==> src/rtl/his_readout_fsm.sv <==
// Histogram bank readout: drains the idle ping-pong bank bin by bin over a
// valid/ready stream, zeroes each accepted bin and reports the per-pixel peak.
module his_readout_fsm #(
  parameter int unsigned BIN_NUM   = 64,
  parameter int unsigned BIN_W     = 6,
  parameter int unsigned PIXEL_NUM = 200,
  parameter int unsigned PIX_W     = 8,
  parameter int unsigned CNT_W     = 10
) (
  input  logic                     clk,
  input  logic                     res,
  input  logic                     acq_done,
  input  logic                     his_num,
  output logic                     rd_en,
  output logic [PIX_W+BIN_W:0]     rd_addr,
  input  logic [CNT_W-1:0]         rd_data,
  output logic                     clr_en,
  output logic [PIX_W+BIN_W:0]     clr_addr,
  output logic                     out_valid,
  input  logic                     out_ready,
  output logic [CNT_W-1:0]         out_data,
  output logic [BIN_W-1:0]         out_bin,
  output logic [PIX_W-1:0]         out_pix,
  output logic                     peak_valid,
  output logic [BIN_W-1:0]         peak_bin,
  output logic [CNT_W-1:0]         peak_cnt,
  output logic                     busy,
  output logic                     frame_done,
  output logic                     overrun
);

  localparam int unsigned ADDR_W = 1 + PIX_W + BIN_W;

  typedef enum logic [2:0] {IDLE, RD, LD, OUT, PK, DONE} state_t;

  state_t             state, state_d;
  logic               bank, bank_d;
  logic [PIX_W-1:0]   pix, pix_d;
  logic [BIN_W-1:0]   bin, bin_d;
  logic [CNT_W-1:0]   out_data_d, peak_cnt_d;
  logic [BIN_W-1:0]   out_bin_d, peak_bin_d;
  logic [PIX_W-1:0]   out_pix_d;
  logic [ADDR_W-1:0]  rd_addr_d;
  logic               rd_en_d, out_valid_d, peak_valid_d, busy_d, frame_done_d, overrun_d;

  logic               last_bin, last_pix;

  assign last_bin = (bin >= BIN_W'(BIN_NUM - 1));
  assign last_pix = (pix >= PIX_W'(PIXEL_NUM - 1));

  // Zeroing happens on the accept cycle itself, so it tracks the handshake directly.
  always_comb begin
    clr_en   = out_valid & out_ready;
    clr_addr = clr_en ? {bank, out_pix, out_bin} : '0;
  end

  // Next-state, index/peak update and next values of the registered outputs.
  always_comb begin
    state_d    = state;
    bank_d     = bank;
    pix_d      = pix;
    bin_d      = bin;
    out_data_d = out_data;
    out_bin_d  = out_bin;
    out_pix_d  = out_pix;
    peak_bin_d = peak_bin;
    peak_cnt_d = peak_cnt;
    overrun_d  = overrun | (acq_done & (state != IDLE));

    case (state)
      IDLE: begin
        if (acq_done) begin
          // Builder has already flipped to the new bank; drain the other one.
          bank_d     = ~his_num;
          pix_d      = '0;
          bin_d      = '0;
          peak_bin_d = '0;
          peak_cnt_d = '0;
          state_d    = RD;
        end
      end
      RD: state_d = LD;
      LD: begin
        out_data_d = rd_data;
        out_bin_d  = bin;
        out_pix_d  = pix;
        // Strict compare keeps the lowest bin on ties; bin 0 restarts the search.
        if ((rd_data > peak_cnt) || (bin == '0)) begin
          peak_cnt_d = rd_data;
          peak_bin_d = bin;
        end
        state_d = OUT;
      end
      OUT: begin
        if (out_ready) begin
          if (!last_bin) begin
            bin_d   = bin + BIN_W'(1);
            state_d = RD;
          end else begin
            state_d = PK;
          end
        end
      end
      PK: begin
        if (!last_pix) begin
          pix_d   = pix + PIX_W'(1);
          bin_d   = '0;
          state_d = RD;
        end else begin
          state_d = DONE;
        end
      end
      DONE:    state_d = IDLE;
      default: state_d = IDLE;
    endcase

    rd_en_d      = (state_d == RD);
    rd_addr_d    = rd_en_d ? {bank_d, pix_d, bin_d} : rd_addr;
    out_valid_d  = (state_d == OUT);
    peak_valid_d = (state_d == PK);
    frame_done_d = (state_d == DONE);
    busy_d       = (state_d != IDLE);
  end

  // State, index, peak and output registers.
  always_ff @(posedge clk or negedge res) begin
    if (!res) begin
      state      <= IDLE;
      bank       <= 1'b0;
      pix        <= '0;
      bin        <= '0;
      out_data   <= '0;
      out_bin    <= '0;
      out_pix    <= '0;
      peak_bin   <= '0;
      peak_cnt   <= '0;
      rd_en      <= 1'b0;
      rd_addr    <= '0;
      out_valid  <= 1'b0;
      peak_valid <= 1'b0;
      busy       <= 1'b0;
      frame_done <= 1'b0;
      overrun    <= 1'b0;
    end else begin
      state      <= state_d;
      bank       <= bank_d;
      pix        <= pix_d;
      bin        <= bin_d;
      out_data   <= out_data_d;
      out_bin    <= out_bin_d;
      out_pix    <= out_pix_d;
      peak_bin   <= peak_bin_d;
      peak_cnt   <= peak_cnt_d;
      rd_en      <= rd_en_d;
      rd_addr    <= rd_addr_d;
      out_valid  <= out_valid_d;
      peak_valid <= peak_valid_d;
      busy       <= busy_d;
      frame_done <= frame_done_d;
      overrun    <= overrun_d;
    end
  end

endmodule

==> config.mk <==
export PLATFORM = ihp-sg13g2
export DESIGN_NAME = his_readout_fsm
export DESIGN_NICKNAME = d
export VERILOG_FILES = /design/src/rtl/his_readout_fsm.sv
export SDC_FILE = /design/constraint.sdc
export NUM_CORES = 1
export LEC_CHECK = 0
export BUFFER_PORTS_ARGS = -buffer_cell sg13g2_buf_4
export CORE_UTILIZATION = 25
export DETAILED_ROUTE_END_ITERATION = 16
export GPL_TIMING_DRIVEN = 0
export PLACE_DENSITY = 0.5
export SLEW_MARGIN = 20
export SYNTH_ARGS = -nofsm -noshare
export SYNTH_HDL_FRONTEND = slang
export SYNTH_SLANG_ARGS = --single-unit
==> constraint.sdc <==
create_clock -name clk -period 1.8 [get_ports clk]
set_input_delay 0.18 -clock clk [delete_from_list [all_inputs] [get_ports clk]]
set_output_delay 0.18 -clock clk [all_outputs]
set_load 0.02 [all_outputs]
==> summary.log, run 1 <==
[clocking] clock root buffer buf_8
[timing] final setup fails 0
[setup_path] critical path, cell by cell nand3_1, or3_1, o21ai_1, a221oi_1, nand4_1, buf_4, buf_2, inv_4, buf_2, mux2_1
[synth] total nets after synthesis 334
[setup_path] Reg2Reg Capture Point rd_addr[11]
[timing] final-layout setup total negative slack 0 ns
[min_path] count of cells along the worst hold path 2
[layout] number of nets in the layout 468
[setup_path] arrival time at the worst endpoint 1.85 ns
[setup_path] crit-path max FO 8
[drt] remaining design rule violation count 0
[clocking] quantity of hold-fixing buffers added after cts 0
[synth] sequential share of the synthesized area 59.7%
[timing] clock tree skew after final layout 0.0111 ns
[global_routing] grt ovf 0
[setup_path] timing startpoint of the critical path bin[1]
[timing] smallest setup slack after layout 0.123 ns
[min_path] worst min-delay path endpoint bank
[layout] fraction of final layout cells sized beyond drive strength 1 27.4%
[power_and_ir_drop] pwr dens 890 nW/um^2
[timing] final count of hold timing violations 0
[floorplanning] number of top-level pins 92
[setup_path] startpoint class of the critical path register
[setup_path] Bufs and invs on worst path 4
[setup_path] worst setup path category register to register
[layout] n_diodes 0
[floorplanning] die span in y 196 microns
[drt] detail-routed via count per cell 5.96
[floorplanning] Initial Utilization 25.5%
[drt] sum of routed wire length over all layers 14.3 mm
[floorplanning] die footprint 38,400 sq um
[floorplanning] inserted tap cell count 0
[clocking] TritonCTS clock tree done
[floorplanning] number of standard-cell rows in the floorplan 42
[setup_path] reg-to-reg startpoint bin[1]
[setup_path] cell type with the highest occurrence count on the critical path buf_2
[synth] Synth Warn # 1
[status] outcome finished with violations
[setup_path] crit-path leading delay family simple AND/OR/NAND/NOR gates
[layout] number of cells in the finished layout apart from fillers 452
[layout] sequential standard cell area 3870 sq um
[timing] final-report max-slew violation count 0
[drt] first-pass iteration count of the detailed router 4
[min_path] launch point of the worst hold path his_num
[placed_design] gp weighted congestion 0.494
[placed_design] Setup Slack @ Placement -0.0702 ns
[drt] average detailed-routed wire length per instance 31.7 microns
[timing] number of max-fanout violations in the final report 1
[floorplanning] placeable core region 25,500 sq um
[layout] Multi-input gate area 2440 sq um
[clocking] CTS Buf Count 17
[synth] register bit total from synthesis 79
[drt] Routed Antenna Nets 0
[global_routing] vias in the first global route 2,875
[clocking] H-tree depth reported by CTS 4
[synth] most frequent cell after synthesis dfrbpq_1
[synth] list of most frequent post-synthesis cells 79 x dfrbpq_1, 35 x and2_1, 35 x mux2_1, 22 x nand2_1, 21 x o21ai_1
[power_and_ir_drop] leakage power 1110 nW
[clocking] clock transition at the registers of the reported paths 0.03 ns
[synth] library cell with the largest summed area after synthesis dfrbpq_1
[synth] gate count after technology mapping 319
[timing] Max transition margin 88.7%
[layout] utilization after layout 34.4%
[drt] count of vias placed by the detailed router 2,696
[synth] top cell type's share of synthesized area 59.7%
[status] violations in the final reports fanout limit
[clocking] clock insertion delay at the later pin of the skew report 0.30 ns
[drt] detailed router's first-iteration violation count 119
[layout] Filler cells 1,641
[layout] area growth from synthesis to layout 34.9%
[timing] maximum operating frequency 596 MHz
[placed_design] HPWL after detailed placement 11.5 mm
[global_routing] wire length of the first global-routing pass 21.5 mm
[clocking] maximum clock insertion buffer count 2
[timing] final critical-path share of the clock period 93.2%
[setup_path] register-to-register setup slack 0.12 ns
[timing] Worst Tran Pin Value 0.283 ns
[setup_path] length in cells of the worst reg-to-reg path 10
[synth] synthesized area per cell 20.3 sq um
[setup_path] Required @ worst endpoint 1.97 ns
[min_path] classification of the worst-slack hold path primary input to register
[clocking] Clock Sinks 79
[synth] number of distinct standard cells referenced by the synthesized netlist 34
[floorplanning] die width 196 microns
[synth] post-synthesis cell area 6480 sq um
[setup_path] worst-path cell with the longest stage delay dfrbpq_1
[placed_design] placed insts 431
[setup_path] Slowest Stage Delay on Critical Path 0.26 ns
[flow_run] Max Cap Violations 0
[setup_path] Worst Setup End Kind register
[global_routing] pin count of the biggest net entering global routing 17
[global_routing] number of antenna violations at the first check in global routing 0
[power_and_ir_drop] Max IR drop VDD 0.0365 V
[synth] Primary FF master, synth dfrbpq_1
[global_routing] total routing resource utilization after global routing 5.16%
[placed_design] # port buffers 91
[timing] fin crit period 1.68 ns
[synth] top cells by area, synth dfrbpq_1 60%, mux2_1 9.8%, and2_1 4.9%, a21o_1 2.9%, o21ai_1 2.9%
-- metrics by stage --
step | instance area [sq um] | total power [mW] | hold WS (ns)
after detailed placement | 7960 | 5.97 | 0.288
after floorplan | 6480 | 4.85 | 0.267
after CTS | 8710 | 7.89 | 0.0459
after global routing | 8740 | 8.17 | 0.0420
after global placement | 7800 | 5.90 | 0.277
final | 8740 | 7.78 | 0.0692
-- per-layer routing --
layer / up-vias / GRT usage (%) / wire length [microns]
Metal5: - / 0 / 0
Metal1: 1428 / - / -
Metal4: 0 / 0 / 290
Metal2: 1231 / 12.6 / 7590
Metal3: 37 / 8.49 / 6450
-- power breakdown --
group	internal (mW)	switching, mW
clock	1.33	0.559
sequential	3.27	0.351
combinational	1.22	1.05
-- worst max-delay path by stage --
stage / to / depth (start not counted)
floorplan: peak_cnt[5] / 9
global placement: peak_bin[1] / 8
detailed placement: rd_addr[10] / 10
CTS: rd_addr[7] / 10
global route: rd_addr[2] / 10
finish: rd_addr[11] / 10
-- area by class of cell --
| class | count | area share (%) |
|---|---|---|
| flip-flops and latches | 79 | 44.3 |
| repair buffers | 115 | 17.1 |
| inverters | 12 | 0.809 |
| plain buffers | 10 | 1.22 |
| multi-input cells | 218 | 27.9 |
| clock inverters | 1 | 0.0623 |
| clock buffers | 17 | 8.57 |
-- worst register-to-register path: stages, from the launching register on --
cell      delay, ns
dfrbpq_1       0.26
nand3_1        0.19
or3_1          0.20
o21ai_1        0.10
a221oi_1       0.12
nand4_1        0.08
buf_4          0.12
buf_2          0.16
inv_4          0.05
buf_2          0.14
mux2_1         0.15
-- flip-flops by register name, indices dropped and copies added, names as in the netlist --
| name | cells |
|---|---|
| rd_addr | 15 |
| out_data | 10 |
| peak_cnt | 10 |
| out_pix | 8 |
| pix | 8 |
| bin | 6 |
| out_bin | 6 |
| peak_bin | 6 |
| state | 3 |
| bank | 1 |
| busy | 1 |
| frame_done | 1 |
| out_valid | 1 |
| overrun | 1 |
| peak_valid | 1 |
| rd_en | 1 |
-- layout by cell type (no fill, tap or decap), drive strengths merged --
cell / netlist / layout
a22oi: 4 / 4
nor2: 11 / 11
nand3b: 2 / 2
nor4: 2 / 2
nand3: 14 / 14
buf: 10 / 142
nand2: 22 / 22
xor2: 2 / 2
and2: 35 / 35
and3: 3 / 3
o21ai: 21 / 21
nor2b: 6 / 6
a21oi: 6 / 6
dfrbpq: 79 / 79
mux2: 36 / 36
or3: 3 / 3
nand4: 4 / 4
a221oi: 3 / 3
xnor2: 6 / 6
inv: 12 / 13
nor3: 5 / 5
nand2b: 15 / 15
or2: 3 / 3
a21o: 15 / 15
-- kinds of logic (layout without fill, tap and decap cells) --
group / Yosys count / after routing / synth area share, %
AO/OA/AOI/OAI: 49 / 49 / 8.14
XOR/XNOR: 8 / 8 / 1.79
buffers and inverters: 22 / 155 / 2.74
flip-flops: 79 / 79 / 59.7
multiplexers: 36 / 36 / 10.1
AND/OR/NAND/NOR: 125 / 125 / 17.5
-- what timing repair did --
item / CTS / global route
setup endpoints to repair: 7 / 15
setup buffers: 0 / 3
resized for setup: 1 / 2
pin swaps: 0 / 1
Note: power is estimated with default switching activity, not from simulation.
==> run 2, diff against run 1 <==
- ABC_AREA: unset -> 1
==> run 2 against run 1 <==
The flow still finishes with violations (fanout limit). Final cell count grew 25%. Synthesized cell count grew 36%. Flip-flop and latch count is the same.
==> summary.log, run 2 <==
[setup_path] Worst Setup End Kind register
[synth] total nets after synthesis 449 [+34%]
[floorplanning] die footprint 40,500 sq um [+5.4%]
[flow_run] Max Cap Violations 0 [unchanged]
[layout] utilization after layout 34.1% [-0.30 points]
[layout] largest register by flop count rd_addr
[layout] Design Area, Final 9170 sq um [+4.8%]
[power_and_ir_drop] Max IR drop VDD 0.0112 V [-69%]
[floorplanning] inserted tap cell count 0 [unchanged]
[layout] commonest non-fill, non-tap cell in the layout buf_4
[setup_path] worst-path cell with the longest stage delay dfrbpq_1
[timing] final critical-path share of the clock period 89.8% [-3.4 points]
[synth] Primary FF master, synth dfrbpq_1
[floorplanning] Initial Utilization 25.7% [+0.19 points]
[layout] flip-flop count of the largest register after layout 15 [unchanged]
[synth] sequential share of the synthesized area 56.0% [-3.7 points]
[synth] Synth Warn # 1 [unchanged]
[placed_design] dpl cell area 8400 sq um [+5.6%]
[setup_path] arrival time at the worst endpoint 1.79 ns [-0.06 ns]
[power_and_ir_drop] pwr dens 875 nW/um^2 [-1.7%]
[global_routing] pin count of the biggest net entering global routing 17 [unchanged]
[synth] post-synthesis cell area 6910 sq um [+6.5%]
[timing] final-layout setup total negative slack 0 ns [unchanged]
[placed_design] Setup Slack @ Placement -0.0295 ns [+0.0407 ns]
[synth] synthesized area per cell 15.9 sq um [-22%]
[status] outcome finished with violations
[min_path] classification of the worst-slack hold path primary input to register
[layout] n_diodes 0 [unchanged]
[floorplanning] placeable core region 26,900 sq um [+5.8%]
[clocking] clock insertion delay at the later pin of the skew report 0.30 ns [about the same]
[setup_path] critical path, cell by cell nand2b_2, nor2_2, buf_4, buf_2, inv_4, a21oi_2, nand2_2, nand2_2, buf_8, buf_2, nand2_2, nand2_2
[clocking] Clock Sinks 79 [unchanged]
[placed_design] HPWL after detailed placement 13.0 mm [+13%]
[layout] registers with the highest flip-flop counts rd_addr x15, out_data x10, peak_cnt x10
[drt] remaining design rule violation count 0 [unchanged]
[synth] top cell type's share of synthesized area 56.0% [-3.7 points]
[setup_path] crit-path max FO 8 [unchanged]
[clocking] H-tree depth reported by CTS 4 [unchanged]
[layout] area growth from synthesis to layout 32.7%
[drt] count of vias placed by the detailed router 3,106 [+15%]
[timing] clock tree skew after final layout 0.0115 ns [+0.000401 ns]
[status] violations in the final reports fanout limit
[timing] unrepaired setup endpoints after global routing false
[clocking] clock transition at the registers of the reported paths 0.03 ns [about the same]
[drt] sum of routed wire length over all layers 16.0 mm [+12%]
[setup_path] startpoint class of the critical path register
[floorplanning] number of top-level pins 92 [unchanged]
[floorplanning] number of standard-cell rows in the floorplan 43 [+2.4%]
[floorplanning] die width 201 microns [+2.6%]
[global_routing] total routing resource utilization after global routing 5.45% [+0.29 points]
[timing] number of max-fanout violations in the final report 1 [unchanged]
[layout] fraction of final layout cells sized beyond drive strength 1 30.5% [+3.1 points]
[clocking] CTS Buf Count 17 [unchanged]
[drt] Routed Antenna Nets 0 [unchanged]
[global_routing] grt ovf 0 [unchanged]
[synth] register bit total from synthesis 79 [unchanged]
[synth] library cell with the largest summed area after synthesis dfrbpq_1
[synth] gate count after technology mapping 434 [+36%]
[floorplanning] die span in y 201 microns [+2.6%]
[drt] average detailed-routed wire length per instance 28.2 microns [-11%]
[timing] fin crit period 1.62 ns [-0.0607 ns]
[drt] detailed router's first-iteration violation count 145 [+22%]
[power_and_ir_drop] total chip power 8.02 mW [+3.1%]
[synth] list of most frequent post-synthesis cells 82 x nand2_1, 79 x dfrbpq_1, 48 x inv_1, 40 x nor2_1, 30 x o21ai_1
[clocking] setup repair bufs after CTS 0 [unchanged]
[layout] number of nets in the layout 583 [+25%]
[timing] Worst Tran Pin Value 0.272 ns [-0.0105 ns]
[drt] first-pass iteration count of the detailed router 4 [unchanged]
[clocking] maximum clock insertion buffer count 2 [unchanged]
[setup_path] cell type with the highest occurrence count on the critical path nand2_2
[clocking] TritonCTS clock tree done
[timing] final count of hold timing violations 0 [unchanged]
[timing] final-report max-slew violation count 0 [unchanged]
[clocking] clock root buffer buf_8
[layout] top library cells by usage in the layout, fill and taps aside 92 x buf_4, 82 x nand2_1, 79 x dfrbpq_1
[placed_design] gp weighted congestion 0.468 [-5.3%]
[global_routing] number of antenna violations at the first check in global routing 0 [unchanged]
[synth] top cells by area, synth dfrbpq_1 56%, nand2_1 8.6%, nor2_1 4.2%, nand2_2 3.9%, o21ai_1 3.9%
[timing] final setup fails 0 [unchanged]
[drt] detail-routed via count per cell 5.48 [-8.2%]
[timing] Max transition margin 89.1% [+0.42 points]
[timing] smallest setup slack after layout 0.183 ns [+0.0607 ns]
[setup_path] worst setup path category register to register
[setup_path] Slowest Stage Delay on Critical Path 0.20 ns [-0.06 ns]
[global_routing] vias in the first global route 3,328 [+16%]
[synth] number of distinct standard cells referenced by the synthesized netlist 31 [-8.8%]
[placed_design] # port buffers 91 [unchanged]
[power_and_ir_drop] leakage power 1170 nW [+5.6%]
[synth] most frequent cell after synthesis nand2_1
[global_routing] wire length of the first global-routing pass 24.1 mm [+12%]
[setup_path] Required @ worst endpoint 1.97 ns [about the same]
[timing] maximum operating frequency 619 MHz [+3.8%]
[run 2: cell count changes after synthesis, sizes merged, moves of 14 or more]
cell	before	now
inv	12	61
mux2	36	6
and2	35	2
nand2	22	107
a21o	15	1
nor2	11	49
[run 2: critical path: cells and delay by family (launching register included)]
family	cells	cell delay [ns]
compound gates	1	0.07
buf+inv	5	0.59
simple gates	6	0.64
flops	1	0.20
[run 2: stage by stage]
| step | hold slack [ns] | instances |
|---|---|---|
| after detailed placement | 0.281 | 549 |
| final | 0.0579 | 567 |
| after floorplan | 0.277 | 434 |
| after global routing | 0.0285 | 567 |
| after global placement | 0.281 | 525 |
| after CTS | 0.0353 | 567 |
[run 2: area by class of cell]
type                       count  area, sq um
multi-input combinational    284         2540
sequential                    79         3870
inverter                      61          359
clock buffer                  17          749
clock inverter                 1         5.44
timing repair buffer         115         1500
buffer                        10          134
fill                        1762        17800
[run 2: what timing repair did]
item                       4_1_cts  5_1_grt
gates resized for setup          1        4
hold buffers                     0        0
setup endpoints to repair        8       30
[run 2: worst paths after layout]
| path | from | end | slack [ns] | cells past startpoint |
|---|---|---|---|---|
| setup reg to reg | state[2] | peak_bin[4] | 0.18 | 12 |
| hold reg to reg | peak_bin[1] | peak_bin[1] | 0.29 | 2 |
| max in group asynchronous | res | rd_addr[2] | 0.91 | 4 |
| hold / removal | his_num | bank | 0.06 | 2 |
| setup / recovery | state[2] | peak_bin[4] | 0.18 | 12 |
| min in group asynchronous | res | peak_cnt[7] | 0.33 | 2 |
[run 2: kinds of logic (layout without fill, tap and decap cells)]
logic type                count (synthesis)  in the layout  share of synthesized area, %
muxes                                     6              6                          1.58
and+or+nand+nor                         224            224                          27.8
DFF                                      79             79                          56.0
AOI/OAI and AO/OA                        51             51                          6.86
xor gates and xnor gates                  3              3                         0.630
buffers and inverters                    71            204                          7.14
[run 2: metal layers]
| metal | vias to the layer above | global-route usage, % | routed length, microns |
|---|---|---|---|
| Metal4 | 0 | 0 | 163 |
| Metal5 | - | 0 | 0 |
| Metal3 | 22 | 8.42 | 7030 |
| Metal1 | 1686 | - | - |
| Metal2 | 1398 | 14.0 | 8820 |
[run 2: power by group]
part / internal, mW / switching (mW)
logic: 1.17 / 1.39
registers: 3.25 / 0.309
clock network: 1.33 / 0.572
total: 5.75 / 2.27
==> run 3, diff against run 2 <==
- CELL_PAD_IN_SITES_DETAIL_PLACEMENT: unset -> 2
- CELL_PAD_IN_SITES_GLOBAL_PLACEMENT: unset -> 2
- PLACE_DENSITY: 0.5 -> 0.68
==> run 3 against run 2 <==
The flow still finishes with violations (fanout limit). Sequential power about the same. Sequential share of layout area down 0.050 points. Worst setup slack worse by 0.033 ns. First-iteration DRC count down 34%. Utilization about the same. Via count up 3.9%. Total power up 1.1%. Critical endpoint is now rd_addr[14]. Largest cell class unchanged.
==> summary.log, run 3 (synthesis results as in run 2) <==
[status] outcome finished with violations
[status] violations in the final reports fanout limit
[floorplanning] die span in y 201 microns [unchanged]
[power_and_ir_drop] total chip power 8.11 mW [+1.1%]
[global_routing] pin count of the biggest net entering global routing 17 [unchanged]
[drt] Metal3 WL 8.31 mm [+18%]
[timing] fin crit period 1.65 ns [+0.0328 ns]
[timing] unrepaired setup endpoints after global routing false
[layout] sequential standard cell area 3870 sq um [unchanged]
[layout] utilization after layout 34.1% [+0.040 points]
[clocking] CTS Buf Count 17 [unchanged]
[timing] final-report max-slew violation count 0 [unchanged]
[floorplanning] inserted tap cell count 0 [unchanged]
[timing] number of max-fanout violations in the final report 1 [unchanged]
[timing] worst hold slack 0.0620 ns [+0.00412 ns]
[layout] registers with the highest flip-flop counts rd_addr x15, out_data x10, peak_cnt x10
[global_routing] vias in the first global route 3,574 [+7.4%]
[clocking] number of instances resized during post-cts repair 1 [unchanged]
[clocking] TritonCTS clock tree done
[placed_design] gp weighted congestion 0.497 [+6.3%]
[power_and_ir_drop] switching power total 2.36 mW [+4.0%]
[setup_path] startpoint class of the critical path register
[drt] count of vias placed by the detailed router 3,226 [+3.9%]
[min_path] launch point of the worst hold path his_num
[timing] final critical-path share of the clock period 91.6% [+1.8 points]
[clocking] clock insertion delay at the later pin of the skew report 0.30 ns [about the same]
[drt] total Metal4 wirelength after detailed routing 108 microns [-34%]
[setup_path] worst setup path category register to register
[drt] sum of routed wire length over all layers 18.2 mm [+14%]
[global_routing] wire length of the first global-routing pass 27.2 mm [+13%]
[floorplanning] number of standard-cell rows in the floorplan 43 [unchanged]
[clocking] clock transition at the registers of the reported paths 0.03 ns [about the same]
[drt] first-pass iteration count of the detailed router 4 [unchanged]
[global_routing] total routing resource utilization after global routing 6.21% [+0.76 points]
[clocking] H-tree depth reported by CTS 4 [unchanged]
[placed_design] dpl cell area 8410 sq um [about the same]
[setup_path] crit-path max FO 8 [unchanged]
[clocking] quantity of hold-fixing buffers added after cts 0 [unchanged]
[layout] commonest non-fill, non-tap cell in the layout buf_4
[layout] area growth from synthesis to layout 32.9%
[placed_design] # port buffers 91 [unchanged]
[placed_design] HPWL after detailed placement 14.8 mm [+14%]
[global_routing] grt ovf 0 [unchanged]
[placed_design] placed insts 550 [+0.18%]
[min_path] classification of the worst-slack hold path primary input to register
[timing] final-layout setup total negative slack 0 ns [unchanged]
[timing] Max transition margin 89.4% [+0.21 points]
[flow_run] Max Cap Violations 0 [unchanged]
[timing] smallest setup slack after layout 0.150 ns [-0.0328 ns]
[layout] flip-flop count of the largest register after layout 15 [unchanged]
[layout] number of nets in the layout 584 [+0.17%]
[clocking] Clock Sinks 79 [unchanged]
[floorplanning] Initial Utilization 25.7% [unchanged]
[layout] Design Area, Final 9180 sq um [+0.12%]
[floorplanning] number of top-level pins 92 [unchanged]
[clocking] maximum clock insertion buffer count 2 [unchanged]
[layout] top library cells by usage in the layout, fill and taps aside 92 x buf_4, 81 x nand2_1, 79 x dfrbpq_1
[setup_path] Required @ worst endpoint 1.98 ns [about the same]
[setup_path] reg-to-reg startpoint bin[2]
[layout] number of cells in the finished layout apart from fillers 568 [+0.18%]
[timing] final setup fails 0 [unchanged]
[layout] n_diodes 0 [unchanged]
[power_and_ir_drop] leakage power 1160 nW [-0.76%]
[power_and_ir_drop] Max IR drop VDD 0.0175 V [+57%]
[layout] Multi-input gate area 2550 sq um [+0.14%]
[power_and_ir_drop] pwr dens 884 nW/um^2 [+1.0%]
[timing] final count of hold timing violations 0 [unchanged]
[timing] clock tree skew after final layout 0.00592 ns [-0.00558 ns]
[timing] Worst Tran Pin Value 0.267 ns [-0.00530 ns]
[power_and_ir_drop] part of the power in registers 44.1% [-0.3 points]
[setup_path] timing startpoint of the critical path bin[2]
[power_and_ir_drop] clock network fraction of design power 23.6% [about the same]
[drt] Routed Antenna Nets 0 [unchanged]
[drt] average detailed-routed wire length per instance 32.1 microns [+14%]
[power_and_ir_drop] Logic pwr share 32.3% [+0.4 points]
[clocking] setup repair bufs after CTS 0 [unchanged]
[clocking] clock root buffer buf_8
[drt] remaining design rule violation count 0 [unchanged]
[timing] maximum operating frequency 606 MHz [-2.0%]
[power_and_ir_drop] switch share 29.1% [+0.80 points]
[layout] fraction of final layout cells sized beyond drive strength 1 30.6% [+0.12 points]
[layout] largest register by flop count rd_addr
[setup_path] Worst Setup End Kind register
[global_routing] number of antenna violations at the first check in global routing 0 [unchanged]
[floorplanning] die width 201 microns [unchanged]
[floorplanning] placeable core region 26,900 sq um [unchanged]
[drt] length of routed wiring on Metal2 9.82 mm [+11%]
[setup_path] arrival time at the worst endpoint 1.83 ns [+0.04 ns]
[power_and_ir_drop] Internal Power 5.75 mW [about the same]
[layout] Filler cells 1,838 [+4.3%]
[floorplanning] die footprint 40,500 sq um [unchanged]
[drt] detailed router's first-iteration violation count 95 [-34%]
[drt] detail-routed via count per cell 5.68 [+3.7%]
[placed_design] Setup Slack @ Placement -0.0481 ns [-0.0186 ns]
-- run 3: cell types whose count changed in the layout (fill, tap and decap cells not counted), sizes merged --
| cell | previous run | this run |
|---|---|---|
| buf | 142 | 143 |
-- run 3: per-layer routing --
metal / vias up / global-route usage (%) / part of all wire, %
Metal1: 1693 / - / -
Metal2: 1511 / 15.3 / 54
Metal3: 22 / 10.1 / 46
Metal4: 0 / 0 / 0.59
Metal5: - / 0 / 0
-- run 3: power by group through the flow --
stage	Clock, mW	Combinational [mW]	Sequential (mW)
after floorplan	0	1.19	3.77
after global placement	0	2.51	3.59
after detailed placement	0	2.66	3.61
after CTS	1.94	2.68	3.59
after global routing	2.02	2.89	3.64
final	1.92	2.62	3.58
-- run 3: final timing paths --
path / slack (ns) / depth (start not counted) / to
setup / recovery: 0.15 / 11 / rd_addr[14]
hold / removal: 0.06 / 2 / bank
max in group asynchronous: 0.73 / 5 / rd_addr[11]
min in group asynchronous: 0.25 / 2 / pix[5]
hold reg to reg: 0.29 / 2 / peak_bin[5]
setup reg to reg: 0.15 / 11 / rd_addr[14]
-- run 3: area by class of cell --
| type | instances | share of cell area [%] |
|---|---|---|
| flip-flops and latches | 79 | 42.2 |
| multi-input cells | 284 | 27.8 |
| repair buffers | 116 | 16.5 |
| clock buffers | 17 | 8.17 |
| inverters | 61 | 3.91 |
| plain buffers | 10 | 1.46 |
| clock inverters | 1 | 0.0593 |
-- run 3: critical path: stages (launching register included) --
cell      delay, ns
dfrbpq_1       0.28
nand2_2        0.09
nor3_2         0.13
nand2_2        0.08
o21ai_1        0.14
nand2_2        0.09
nor2_2         0.09
inv_2          0.05
nand2_2        0.08
buf_8          0.10
buf_1          0.20
mux2_1         0.21
